### src/rtl/clock_pkg.sv
// Shared encodings and constants for the 1-hour clock mode controller.
// HOLD_REPEAT_EN (optional macro) uses the repeat fractions below.
package clock_pkg;

    typedef enum logic [1:0] {
        MODE_RUN     = 2'd0,
        MODE_SET_MIN = 2'd1,
        MODE_SET_SEC = 2'd2
    } mode_e;

    // Auto-repeat timing as fractions of CLK_HZ: first repeat after 1/2 s, then every 1/10 s.
    localparam int unsigned REP_DELAY_DIV  = 2;
    localparam int unsigned REP_PERIOD_DIV = 10;

    function automatic int unsigned cnt_width(input int unsigned n);
        return (n > 1) ? $clog2(n) : 1;
    endfunction

endpackage

### src/rtl/btn_debounce.sv
// Button debouncer: 2-FF synchroniser, stability counter, registered press pulse on 0->1 only.
module btn_debounce
    import clock_pkg::*;
#(
    parameter int unsigned DEB_CYC = 1000000
) (
    input  logic CLK,
    input  logic RST,
    input  logic raw,
    output logic level,
    output logic press
);

    localparam int unsigned CW = cnt_width(DEB_CYC);

    logic          sync1_q, sync2_q;
    logic          level_q, level_d;
    logic          press_q, press_d;
    logic [CW-1:0] cnt_q, cnt_d;

    always_comb begin
        cnt_d   = '0;
        level_d = level_q;
        press_d = 1'b0;
        if (sync2_q != level_q) begin
            if (cnt_q == CW'(DEB_CYC - 1)) begin
                level_d = ~level_q;
                press_d = ~level_q;
            end else begin
                cnt_d = cnt_q + CW'(1);
            end
        end
    end

    always_ff @(posedge CLK or posedge RST) begin
        if (RST) begin
            sync1_q <= 1'b0;
            sync2_q <= 1'b0;
            level_q <= 1'b0;
            press_q <= 1'b0;
            cnt_q   <= '0;
        end else begin
            sync1_q <= raw;
            sync2_q <= sync1_q;
            level_q <= level_d;
            press_q <= press_d;
            cnt_q   <= cnt_d;
        end
    end

    assign level = level_q;
    assign press = press_q;

endmodule

### src/rtl/clock_mode_ctrl.sv
// Clock sequencing controller: 1 Hz prescaler, RUN/SET_MIN/SET_SEC FSM, button debounce, blink.
// Optional macro HOLD_REPEAT_EN adds inc auto-repeat while held in the set states.
module clock_mode_ctrl
    import clock_pkg::*;
#(
    parameter int unsigned CLK_HZ    = 50000000,
    parameter int unsigned DEB_CYC   = 1000000,
    parameter int unsigned BLINK_DIV = 12500000
) (
    input  logic       CLK,
    input  logic       RST,
    input  logic       btn_mode,
    input  logic       btn_inc,
    input  logic       sec_ca,
    output logic       sec_en,
    output logic       sec_clr,
    output logic       min_en,
    output logic       blank_min,
    output logic       blank_sec,
    output logic [1:0] mode
);

    localparam int unsigned PW = cnt_width(CLK_HZ);
    localparam int unsigned BW = cnt_width(BLINK_DIV);

    mode_e         state_q, state_d;
    logic [PW-1:0] presc_q, presc_d;
    logic [BW-1:0] blink_cnt_q, blink_cnt_d;
    logic          blink_q, blink_d;
    logic          mode_level, mode_press;
    logic          inc_level, inc_pulse, inc_press;
    logic          inc_act, tick;
    logic          unused_level;

    btn_debounce #(
        .DEB_CYC(DEB_CYC)
    ) u_deb_mode (
        .CLK  (CLK),
        .RST  (RST),
        .raw  (btn_mode),
        .level(mode_level),
        .press(mode_press)
    );

    btn_debounce #(
        .DEB_CYC(DEB_CYC)
    ) u_deb_inc (
        .CLK  (CLK),
        .RST  (RST),
        .raw  (btn_inc),
        .level(inc_level),
        .press(inc_pulse)
    );

`ifdef HOLD_REPEAT_EN
    logic [PW-1:0] rep_cnt_q, rep_cnt_d;
    logic [PW-1:0] rep_lim;
    logic          rep_first_q, rep_first_d;
    logic          rep_q, rep_d;

    assign rep_lim = rep_first_q ? PW'(CLK_HZ / REP_DELAY_DIV - 1)
                                 : PW'(CLK_HZ / REP_PERIOD_DIV - 1);

    always_comb begin
        rep_cnt_d   = '0;
        rep_first_d = 1'b1;
        rep_d       = 1'b0;
        if (inc_level && (state_q != MODE_RUN) && !mode_press) begin
            rep_first_d = rep_first_q;
            if (rep_cnt_q == rep_lim) begin
                rep_first_d = 1'b0;
                rep_d       = 1'b1;
            end else begin
                rep_cnt_d = rep_cnt_q + PW'(1);
            end
        end
    end

    always_ff @(posedge CLK or posedge RST) begin
        if (RST) begin
            rep_cnt_q   <= '0;
            rep_first_q <= 1'b1;
            rep_q       <= 1'b0;
        end else begin
            rep_cnt_q   <= rep_cnt_d;
            rep_first_q <= rep_first_d;
            rep_q       <= rep_d;
        end
    end

    assign inc_press    = inc_pulse | rep_q;
    assign unused_level = mode_level;
`else
    assign inc_press    = inc_pulse;
    assign unused_level = mode_level ^ inc_level;
`endif

    assign tick = (presc_q == PW'(CLK_HZ - 1));
    // A mode press always changes state, so it takes priority over inc.
    assign inc_act = inc_press & ~mode_press;

    always_comb begin
        state_d = state_q;
        if (mode_press) begin
            case (state_q)
                MODE_RUN:     state_d = MODE_SET_MIN;
                MODE_SET_MIN: state_d = MODE_SET_SEC;
                default:      state_d = MODE_RUN;
            endcase
        end

        presc_d = '0;
        if ((state_q == MODE_RUN) && !mode_press) begin
            presc_d = tick ? '0 : presc_q + PW'(1);
        end

        // Blink restarts from phase 0 on every state change.
        blink_cnt_d = '0;
        blink_d     = 1'b0;
        if ((state_q != MODE_RUN) && !mode_press) begin
            blink_d = blink_q;
            if (blink_cnt_q == BW'(BLINK_DIV - 1)) begin
                blink_d = ~blink_q;
            end else begin
                blink_cnt_d = blink_cnt_q + BW'(1);
            end
        end
    end

    always_ff @(posedge CLK or posedge RST) begin
        if (RST) begin
            state_q     <= MODE_RUN;
            presc_q     <= '0;
            blink_cnt_q <= '0;
            blink_q     <= 1'b0;
        end else begin
            state_q     <= state_d;
            presc_q     <= presc_d;
            blink_cnt_q <= blink_cnt_d;
            blink_q     <= blink_d;
        end
    end

    always_comb begin
        sec_en    = tick && (state_q == MODE_RUN);
        min_en    = ((state_q == MODE_RUN) && sec_ca) || ((state_q == MODE_SET_MIN) && inc_act);
        sec_clr   = (state_q == MODE_SET_SEC) && inc_act;
        blank_min = (state_q == MODE_SET_MIN) && blink_q;
        blank_sec = (state_q == MODE_SET_SEC) && blink_q;
        mode      = state_q;
    end

endmodule

### config.mk
export PLATFORM = ihp-sg13g2
export DESIGN_NAME = clock_mode_ctrl
export DESIGN_NICKNAME = d
export VERILOG_FILES = /design/src/rtl/clock_pkg.sv /design/src/rtl/btn_debounce.sv /design/src/rtl/clock_mode_ctrl.sv
export SDC_FILE = /design/constraint.sdc
export NUM_CORES = 1
export LEC_CHECK = 0
export ABC_AREA = 0
export BUFFER_PORTS_ARGS = -buffer_cell sg13g2_buf_2
export CAP_MARGIN = 15
export CORE_ASPECT_RATIO = 1.5
export CORE_MARGIN = 20
export CORE_UTILIZATION = 55
export CTS_CLUSTER_DIAMETER = 120
export DETAILED_ROUTE_END_ITERATION = 10
export PLACE_DENSITY = 0.79
export SLEW_MARGIN = 0
export SYNTH_ARGS = -nofsm -noshare
export SYNTH_HDL_FRONTEND = slang
export SYNTH_SLANG_ARGS = --single-unit
### constraint.sdc
create_clock -name CLK -period 3.1 [get_ports CLK]
set_input_delay 0.465 -clock CLK [delete_from_list [all_inputs] [get_ports CLK]]
set_output_delay 0.465 -clock CLK [all_outputs]
set_load 0.03 [all_outputs]
==> summary.md, run 1 <==
The flow ran to the end, but the final reports show violations. The final reports fail on fanout limit. Buffers added to address setup during post-CTS repair amount to 0.

At the later pin of the worst-skew pair, clock insertion delay measures 300 ps. The worst setup path startpoint was presc_q[19]. The cell count of the worst reg-to-reg path is 5. The slowest stage of the critical path belongs to the cell nor4_1. Clock-pin slew was measured on the worst setup and hold paths at 30 ps. Across the VDD grid, the largest voltage drop is 5.045 mV. Number of synthesis warnings: 1.

The tree is rooted in a buf_8. The cell taking the most area after synthesis was dfrbpq_1. The count of fill cells added during filler insertion came out at 855.

The number of endpoints failing setup at the final stage came out at 0. TritonCTS built the clock tree. The share of total power in sequential cells was 0.596. In this design, the stage delay of the slowest critical-path cell is 270 ps.

The largest net degree at the start of global routing was 17; the post-synthesis instance area was 9885 um^2. The shortest clock period the worst path allows after layout was 2009 ps; the arrival time at the worst endpoint was 1540 ps. Predominant post-synthesis flop cell: dfrbpq_1. After synthesis, the cell types taking the most area are dfrbpq_1, nand4_1, or3_1, xnor2_1, o21ai_1. Summed over all nets, the switching power comes to 0.4125 mW. The sequential-to-total area share from yosys stat came out at 0.5006.

Overall power consumption after layout is estimated at 2.971 mW. No sink is reached through more buffers than the 2 on the longest clock path. The tools report the unique cell type count in the Yosys netlist as 31. The worst-margin pin slew is 477.1 ps, and the static leakage power is 482.9 nW.

The routed layout has 4248 vias. Once routing completed, OpenROAD measured the worst setup slack at 1091 ps. The net count after synthesis was 575; the period utilization was 0.6481. Most instantiated library cell after synthesis: dfrbpq_1.

STA classifies the critical path startpoint as a register. In this run, synthesis produced a sequential element count of 101. Data on the critical path is required at its endpoint by 2630 ps. The height of the chip is 204.2 um. Setup slack on the worst reg-to-reg path comes out at 1570 ps. At the end of routability-driven placement, the weighted congestion stood at 0.4672. Final hold slack: 192.3 ps.

The via-per-instance ratio came out at 7.152. The tools report the endpoint of the most critical register-to-register path as blink_cnt_q[11]. For this run, design rule violations remaining after detail routing come to 0. In this run the count of I/O pins placed on the die edge is 12. The run gives 0.012 as the part of the total power dissipated in combinational logic.

Dividing the detail-routed wire length by the instance count gives 24.17 um. For the total iterations of the first detailed-routing run, the log shows 5. The kind of cell adding the most delay to the critical path was simple AND/OR/NAND/NOR gates. The total routing usage reported by global routing came out at 0.06828.

The depth of the critical timing path with buffers and inverters included was 5. Post-layout net count: 590. Core box area: 17300 um^2. The fraction of final layout cells sized beyond drive strength 1 is 0.06734, and the final worst clock skew is 8.192 ps. The share of the synthesized area in the top cell type came out at 0.5006. The min-delay analysis places its worst path in the category reg2reg. CTS built an H-tree with a depth of 4. The first global-routing pass estimated 24690 um of wire. The average size of a mapped cell is 17.34 um^2, and the final wirelength is 14360 um. The count of nets left with antenna violations once routing finished came out at 0. Compared with the post-synthesis result, the final layout area differs by 6.296%. For the final routed database, the setup TNS stands at 0 ps. Row generation in the floorplan step produced 42 rows.

The number of antenna violations at the first check in global routing is 0, and the total power divided by cell area is 282.8 nW/um^2. For the number of max-fanout violations in the final report, the log shows 1. The proportion of total power due to net switching works out to 0.1388. In this run the worst path has a maximum fanout of 5. The logs give 249 for the iteration-0 DRC count of the detailed router and 0 for the max capacitance violation total. In this run the worst setup path terminates at sec_en.

Once layout is done, the placed cells without fillers occupy 10510 um^2. The headroom to the max-slew limit was 0.8097; the overall die area was 30520 um^2. The starting utilization of the core area is 0.5714.

The critical path goes through and4_1, nand4_1, nor4_1, and2_1, buf_2. The area of placed instances is 9698 um^2. TritonCTS created 17 clock buffers. Via count of the first global-routing pass: 4097.

The highest achievable clock rate was 497.7 MHz; the hold violation total from the final report was 0. The launch instance of the worst register-to-register path was blink_cnt_q[1]. Clock group share of total power: 0.392. From left edge to right edge, the die measures 149.5 um. For the count of cells resized by post-cts repair, the log shows 0.

After synthesis, the most frequently instantiated cells are dfrbpq_1, nor2_1, o21ai_1, nand4_1, or3_1. The flow inserted 0 tap cells. Once detailed placement completed, the half-perimeter wirelength came to 10480 um. The number of hold buffers added after CTS was 0. Setup repair after global routing left no endpoint under its margin. The kind of critical path was reg2out.

Cell internal power was estimated by the tool at 2.558 mW. The final max-slew violation count came out at 0. Kind of end point of the critical path: a primary output. At the placement stage, the worst setup path has a slack of 1435 ps. The count of buffers from port buffering is 11. The number of buffers and inverters on the critical path was 1; the count of clock tree sinks was 101. 0 antenna diodes ended up in the layout.

The total congestion overflow after global routing came out at 0. Post-synthesis instance total: 570.
## sequential cells by signal (all words and copies together), names as in the netlist
signal,flops
u_deb_inc.press,1
u_deb_mode.press,1
blink_cnt_q,24
u_deb_inc.cnt_q,20
u_deb_mode.cnt_q,20
presc_q,26
u_deb_inc.sync2_q,1
blink_q,1
u_deb_mode.sync1_q,1
u_deb_inc.level,1
u_deb_inc.sync1_q,1
u_deb_mode.level,1
u_deb_mode.sync2_q,1
mode,2
## placed cells by master (no fill, tap or decap), types with 4 or more instances in the layout
master / Yosys / routed
or3_1: 30 / 30
dfrbpq_1: 101 / 101
nand4_1: 36 / 36
a21oi_1: 18 / 18
a221oi_1: 15 / 15
or2_1: 4 / 4
a21oi_2: 8 / 8
nand3b_1: 7 / 7
nor3_1: 20 / 20
and3_1: 9 / 9
or4_1: 4 / 4
and2_1: 13 / 13
and4_1: 17 / 17
nand2b_1: 9 / 9
xor2_1: 19 / 19
nor4_1: 13 / 13
nor2_1: 51 / 51
buf_1: 22 / 37
nand3_1: 23 / 23
buf_2: 19 / 11
inv_1: 17 / 28
mux2_1: 4 / 4
buf_16: 0 / 16
o21ai_1: 41 / 41
xnor2_1: 26 / 26
nand2_1: 24 / 24
## cells by family (layout without fill, tap and decap cells)
| group | Yosys count | in the layout | share of synthesized area |
|---|---|---|---|
| compound gates | 84 | 84 | 0.09049 |
| xor+xnor | 45 | 45 | 0.06608 |
| buf+inv | 69 | 93 | 0.06553 |
| flops | 101 | 101 | 0.5006 |
| mux | 4 | 4 | 0.007342 |
| simple gates | 267 | 267 | 0.2700 |
## layout make-up
cell class,instances,area (um^2),area share
multi-input combinational,400,4289,0.4082
inverter,17,92.53,0.008807
clock buffer,17,749.3,0.07132
sequential,101,4948,0.4709
timing repair buffer,48,368.3,0.03505
clock inverter,11,59.88,0.005698
## routing by layer
layer,wire [um],vias to the layer above,track usage
Metal4,636,0,0.0004458
Metal1,-,2148,-
Metal2,8248,1977,0.1932
Metal5,0,-,0
Metal3,5474,123,0.09050
## stage by stage
| stage | util | cells |
|---|---|---|
| 2_1_floorplan | - | 570 |
| 3_3_place_gp | 0.5606 | 566 |
| 3_5_place_dp | 0.5606 | 566 |
| 4_1_cts | 0.6074 | 594 |
| 5_1_grt | 0.6074 | 594 |
| 6_report | 0.6074 | 594 |
## power by group through the flow
stage          Sequential, mW  Clock (mW)  Combinational (mW)
2_1_floorplan            1.79           0              0.0249
3_3_place_gp             1.79           0              0.0350
3_5_place_dp             1.79           0              0.0356
4_1_cts                  1.77        1.18              0.0359
5_1_grt                  1.77        1.23              0.0396
6_report                 1.77        1.16              0.0353
## how the worst min path moves through the flow
stage | startpoint | end | slack (ps) | cells after the start
after floorplan | u_deb_inc.sync1_q | u_deb_inc.sync2_q | 180 | 0
after global placement | u_deb_inc.sync1_q | u_deb_inc.sync2_q | 180 | 0
after detailed placement | u_deb_mode.sync1_q | u_deb_mode.sync2_q | 180 | 0
after CTS | u_deb_mode.sync1_q | u_deb_mode.sync2_q | 190 | 0
after global routing | u_deb_mode.sync1_q | u_deb_mode.sync2_q | 200 | 0
final | u_deb_mode.sync1_q | u_deb_mode.sync2_q | 190 | 0
No activity file was read; power rests on OpenSTA's default activity.
==> run 2, diff against run 1 <==
Settings changed: PLACE_DENSITY 0.79 to 0.82.
Clock period 3.1 ns to 1.7 ns, I/O delays scaled along.
==> run 2 against run 1 <==
  * Critical endpoint unchanged
  * Final area up 1.2%
  * Via count up 0.75%
  * The run still ends with fanout limit unresolved
  * Routed wire length rose by 1.5%
  * Cell count grew 2.5%
  * Non-clock buffer count rose by 15
  * Core utilization rose by 0.74 points
  * Largest cell class unchanged
  * Critical path type unchanged
  * Combinational power up 92%
==> summary.md, run 2 (synthesis gave the netlist of run 1 again) <==
The flow ran to the end, but the final reports show violations. The final reports fail on fanout limit. The DRC violation count after routing was 0. For the depth of the CTS H-tree, the log shows 4. The total iterations of the first detailed-routing run was 4; the number of antenna violations at the first check in global routing was 0.

The setup path with the least slack is of type reg2out. The worst hold path belongs to the class in2reg. Final max-slew violation count: 0. The tools report the final hold slack as 47.10 ps. The clock net in this run drives a total of 101 sinks. The core region is 17300 um^2. In this run the core area contains 42 standard-cell rows. The placed wire-length estimate was 10590 um; the required time at the endpoint of the critical path was 1440 ps. The worst-case IR drop observed on VDD is 7.552 mV. Total power divided by cell area: 509.6 nW/um^2.

STA classifies the critical path startpoint as a register. The height of the chip works out to 204.2 um. The shortest clock period the worst path allows after layout is 1591 ps. In the final layout, the registers with the most flip-flops are presc_q x26, blink_cnt_q x24.

Register with the most flip-flops: presc_q. The total congestion overflow after global routing is 0. The run gives 845 as the count of fill cells added during filler insertion.

TritonCTS built the clock tree. Arrival time at the worst endpoint: 1340 ps. The most common library cell in the layout ignoring fill and taps was dfrbpq_1.

The layout overhead on the synthesized area is 7.599%. The repair_antennas step left the layout with diodes totalling 0. The worst-margin pin slew works out to 388.0 ps.

The final weighted congestion in routability-driven placement was 0.4821; the width of the chip was 149.5 um. The hold violation total from the final report is 0, and the switching power summed over all nets is 0.7524 mW. The root buffer cell is buf_8.

At the later pin of the worst-skew pair, clock insertion delay measures 300 ps. The starting utilization of the core area was 0.5714; the deepest clock path buffer count was 2. The run gives 30520 um^2 as the overall die area. Highest achievable clock rate: 628.4 MHz. In the layout the commonest cells are dfrbpq_1, nor2_1, buf_1. After the first detailed-routing iteration, the DRC count stood at 282. The routed layout has 4280 vias. The fraction of final layout cells sized beyond drive strength 1 was 0.07061; the maximum fanout along the worst path was 5. The register with the most flip-flops in the layout has 26 of them. The wire length per cell after detailed routing is 23.93 um, and the post-layout net count is 605. The hold buffer count at cts was 0; the share of total power in sequential cells was 0.596. The via count of the first global-routing pass was 4094; the clock group share of total power was 0.391. The proportion of total power due to net switching is 0.1388, and the number of buffers inserted during clock tree synthesis is 17. For the static leakage power, the log shows 476.9 nW. Cell count of the worst reg-to-reg path: 7. Max capacitance violation total: 0. In this run the tool buffered the top-level ports with 11 buffer cells.

The final worst clock skew was 3.828 ps; the internal power component was 4.667 mW. After detailed routing, the number of vias per cell comes to 7.028. The flip-flop and latch area came out at 4948 um^2.

After clock tree synthesis, the clock-pin slew on the worst setup and hold paths is 30 ps. Number of well taps: 0. Part of the total power dissipated in combinational logic: 0.012. The first global-routing pass estimated 23980 um of wire. The run gives 0.6149 as the utilization of the core after routing. The period utilization is 0.9360. The run gives 0.06647 as the total routing usage reported by global routing. Setup violations remaining at the end of the flow were counted as 0. For this block, the routed nets add up to 14570 um of wire. The count of nets left with antenna violations once routing finished came out at 0. For the I/O pin count, the log shows 12.

Kind of end point of the critical path: a primary output. Post-route setup TNS: 0 ps. The cell depth of the worst hold path came out at 1.

The multi-input combinational cells in the finished layout cover a total of 4300 um^2. The tools report the headroom to the max-slew limit as 0.8453. For the number of max-fanout violations in the final report, the log shows 1.

Setup repair after global routing left no endpoint under its margin. Entering global routing, the biggest net connects 17 pins.
run 2: changes by cell type in the layout (fill, tap and decap cells not counted):
cell | before | now
buf_1 | 37 | 51
buf_4 | 0 | 1
inv_1 | 28 | 27
inv_2 | 0 | 1
nor4_1 | 13 | 12
nor4_2 | 0 | 1
run 2: repair_timing:
item / 4_1_cts / 5_1_grt
setup endpoints to repair: 1 / 1
gates resized for setup: 1 / 0
pin swaps: 1 / 2
setup buffers: 1 / 6
run 2: cell type report:
cell class	instances	area share
sequential	101	0.4652
multi-input combinational	400	0.4043
clock buffer	17	0.07045
timing repair buffer	63	0.04555
inverter	17	0.008871
clock inverter	11	0.005629
run 2: path summary, 6_finish.rpt:
kind,from,endpoint,slack (ps)
setup / recovery,presc_q[19],sec_en,110
hold / removal,btn_inc,u_deb_inc.sync1_q,50
setup reg to reg,presc_q[2],presc_q[19],260
hold reg to reg,u_deb_mode.sync1_q,u_deb_mode.sync2_q,190
max in group asynchronous,RST,blink_cnt_q[22],990
min in group asynchronous,RST,u_deb_inc.sync1_q,180
run 2: per-stage QoR:
step / setup slack, ps / instance area, um^2 / cells / total power [mW]
floorplan: 353.9 / 9887 / 570 / 3.303
global placement: 268.0 / 9758 / 574 / 3.324
detailed placement: 235.5 / 9758 / 574 / 3.328
CTS: 32.18 / 10590 / 603 / 5.450
global route: 8.310 / 10640 / 609 / 5.546
finish: 108.8 / 10640 / 609 / 5.420
run 2: metal layers:
layer	wire length, um	vias up	track usage
Metal1	-	2192	-
Metal2	8433	1998	0.1812
Metal3	5799	90	0.09390
Metal4	339	0	0
Metal5	0	-	0
run 2: power by group through the flow:
stage | clock network (mW) | logic, mW | registers [mW]
floorplan | 0 | 0.0454 | 3.26
detailed placement | 0 | 0.0682 | 3.26
CTS | 2.15 | 0.0686 | 3.23
global placement | 0 | 0.0658 | 3.26
finish | 2.12 | 0.0676 | 3.23
global route | 2.24 | 0.0748 | 3.23
run 2: critical path, stage by stage (launching register included):
cell	delay, ps
dfrbpq_1	210
and4_1	230
nand4_1	170
nor4_2	190
and2_1	120
buf_2	110
==> run 3, diff against run 2 <==
Settings changed: CORE_UTILIZATION 55 to 56, PLACE_DENSITY 0.82 to 0.83.
==> run 3 against run 2 <==
  * The run still ends with fanout limit unresolved
  * Final area down 0.17%
  * Worst setup slack got worse by 15 ps
  * Total power shrank 0.23%
  * Critical endpoint unchanged
  * Via count grew 0.84%
==> summary.md, run 3 (synthesis gave the netlist of run 1 again) <==
The flow ran to the end, but the final reports show violations. The checks that failed: fanout limit. After clock tree synthesis, the clock-pin slew on the worst setup and hold paths is 30 ps.

The floorplan step set the die width to 148.5 um. The H-tree was split into 4 levels. Setup violations remaining at the end of the flow were counted as 0. For the deepest clock path buffer count, the log shows 2. At the end of the flow, the number of nets in the layout was 603. The tools report the number of max-fanout violations in the final report as 1.

The run gives 260 ps as the internal reg-to-reg setup slack. For the headroom to the max-slew limit, the log shows 0.8393. For the final hold slack, the log shows 45.04 ps. Tap insertion was completed with 0 tapcells. The critical path starts at presc_q[19].

In the post-route analysis, the smallest setup slack over all paths is 93.28 ps. The cell row count was 42. The tools report the number of antenna violations at the first check in global routing as 0. The count of clock tree sinks was 101; the fraction of final layout cells sized beyond drive strength 1 was 0.07249. The run gives 0 as the total congestion overflow after global routing. The register with the most flip-flops is presc_q.

Depth of the critical timing path with buffers and inverters included: 5. Before CTS, the worst setup slack after placement is 229.6 ps. In this run the standard cell core region covers 17150 um^2.

In this run, the number of DRC markers left after iteration 0 of detailed routing was 290. The max capacitance violation total is 0, and the shortest clock period the worst path allows after layout is 1607 ps. The finished layout holds 607 standard cells, fillers aside.

The overall die area came out at 30100 um^2. Pin placement for this block handled 12 I/O pins. STA puts the critical path data arrival time at 1350 ps. Along the worst path, the maximum fanout reaches 5. The most common library cell in the layout ignoring fill and taps is dfrbpq_1. Before antenna repair, the detailed router went through 4 iterations. Following the worst setup path forward leads to its endpoint at sec_en. The count of nets left with antenna violations once routing finished came out at 0. STA classifies the critical path endpoint as a primary output. Launch instance of the worst register-to-register path: presc_q[5]. The layout overhead on the synthesized area was 7.416%. The tools report the via count of the first global-routing pass as 4070.

The worst-case IR drop observed on VDD is 8.135 mV. The via-per-instance ratio is 7.110. The insertion delay of the later-clocked pin in the worst-skew pair is 300 ps. The final wirelength came out at 14980 um.

The worst setup path is of the reg2out kind. The required time at the endpoint of the critical path is 1440 ps, and the number of buffers inserted during clock tree synthesis is 17. The number of buffers and inverters on the critical path works out to 1. Among all stages on the critical path, the largest delay is contributed by and4_1. The filler cells instantiated in the layout total 834. 0 antenna diodes ended up in the layout.

Endpoint of the most critical register-to-register path: presc_q[24]. Overall power consumption after layout is estimated at 5.407 mW. In the layout the commonest cells are dfrbpq_1, nor2_1, buf_1. Counting cells, the worst reg-to-reg path comes to 5. The register with the most flip-flops in the layout has 26 of them.

STA classifies the critical path startpoint as a register. The wire-length estimate of the detail-placed layout is 10720 um. The die is 202.7 um tall. The number of placed instances, taps included, is 572. Setup total negative slack on the finished layout was measured at 0 ps. The total routing usage reported by global routing came out at 0.06972. The tightest min-delay check is of the in2reg type. The kind of cell adding the most delay to the critical path was simple AND/OR/NAND/NOR gates. The final worst clock skew was 6.972 ps; the static leakage power was 467.9 nW. The period utilization is 0.9451. Largest net degree at the start of global routing: 17.

For this run, the top clock speed supported by timing is 622.4 MHz. Starting utilization of the core area: 0.5765. The tree is rooted in a buf_8. The signal on the critical path passes through and4_1, nand4_1, nor4_2, and2_1, buf_2.

The total power divided by cell area is 509.3 nW/um^2, and the DRC violation count after routing is 0. In the final layout, the registers with the most flip-flops are presc_q x26, blink_cnt_q x24. Input and output buffers added on the ports amount to 11.

Dividing the detail-routed wire length by the instance count gives 24.67 um. Detailed routing inserted a total of 4316 vias. Setup repair after global routing left no endpoint under its margin.

Worst-margin pin slew: 402.8 ps. The final max-slew violation count was 0; the hold violation total from the final report was 0. The final weighted congestion in routability-driven placement was 0.4848. The first global-routing pass estimated 24700 um of wire.

TritonCTS built the clock tree. On the worst path, the slowest cell contributes a delay of 240 ps.
[run 3: cell types whose count changed in the layout (fill, tap and decap cells not counted)]
| cell | before | now |
|---|---|---|
| buf_1 | 51 | 48 |
| buf_2 | 11 | 13 |
| buf_4 | 1 | 0 |
[run 3: per-stage QoR]
step	util	area [um^2]
after floorplan	-	9887
after global placement	0.5683	9743
after detailed placement	0.5683	9743
after CTS	0.6165	10570
after global routing	0.6193	10620
final	0.6193	10620
[run 3: final cells by class]
| cell class | instances | area [um^2] | area share |
|---|---|---|---|
| clock inverter | 11 | 59.88 | 0.005639 |
| multi-input combinational | 400 | 4300 | 0.4050 |
| sequential | 101 | 4948 | 0.4660 |
| inverter | 17 | 94.35 | 0.008886 |
| timing repair buffer | 61 | 466.3 | 0.04392 |
| clock buffer | 17 | 749.3 | 0.07057 |
[run 3: power by group]
part | switching [mW] | internal, mW | total, mW
clock | 0.683 | 1.43 | 2.11
sequential | 0.0102 | 3.22 | 3.23
combinational | 0.0477 | 0.0189 | 0.0666
total | 0.741 | 4.67 | 5.41
[run 3: worst min path at each step]
stage / start / endpoint / depth (start not counted)
2_1_floorplan: u_deb_inc.sync1_q / u_deb_inc.sync2_q / 0
3_3_place_gp: u_deb_mode.sync1_q / u_deb_mode.sync2_q / 0
3_5_place_dp: u_deb_inc.sync1_q / u_deb_inc.sync2_q / 0
4_1_cts: btn_mode / u_deb_mode.sync1_q / 1
5_1_grt: btn_mode / u_deb_mode.sync1_q / 1
6_report: btn_inc / u_deb_inc.sync1_q / 1
[run 3: repair_timing]
item / in CTS / in global routing
pin swaps: 1 / 3
setup buffers: 1 / 6
gates resized for setup: 1 / 0
hold buffers: 0 / 0
setup endpoints to repair: 1 / 1
[run 3: layer usage]
layer | wire (um) | vias up | GRT usage
Metal1 | - | 2180 | -
Metal4 | 949 | 4 | 0.003618
Metal3 | 5620 | 193 | 0.09315
Metal2 | 8379 | 1939 | 0.1937
Metal5 | 26 | - | 0
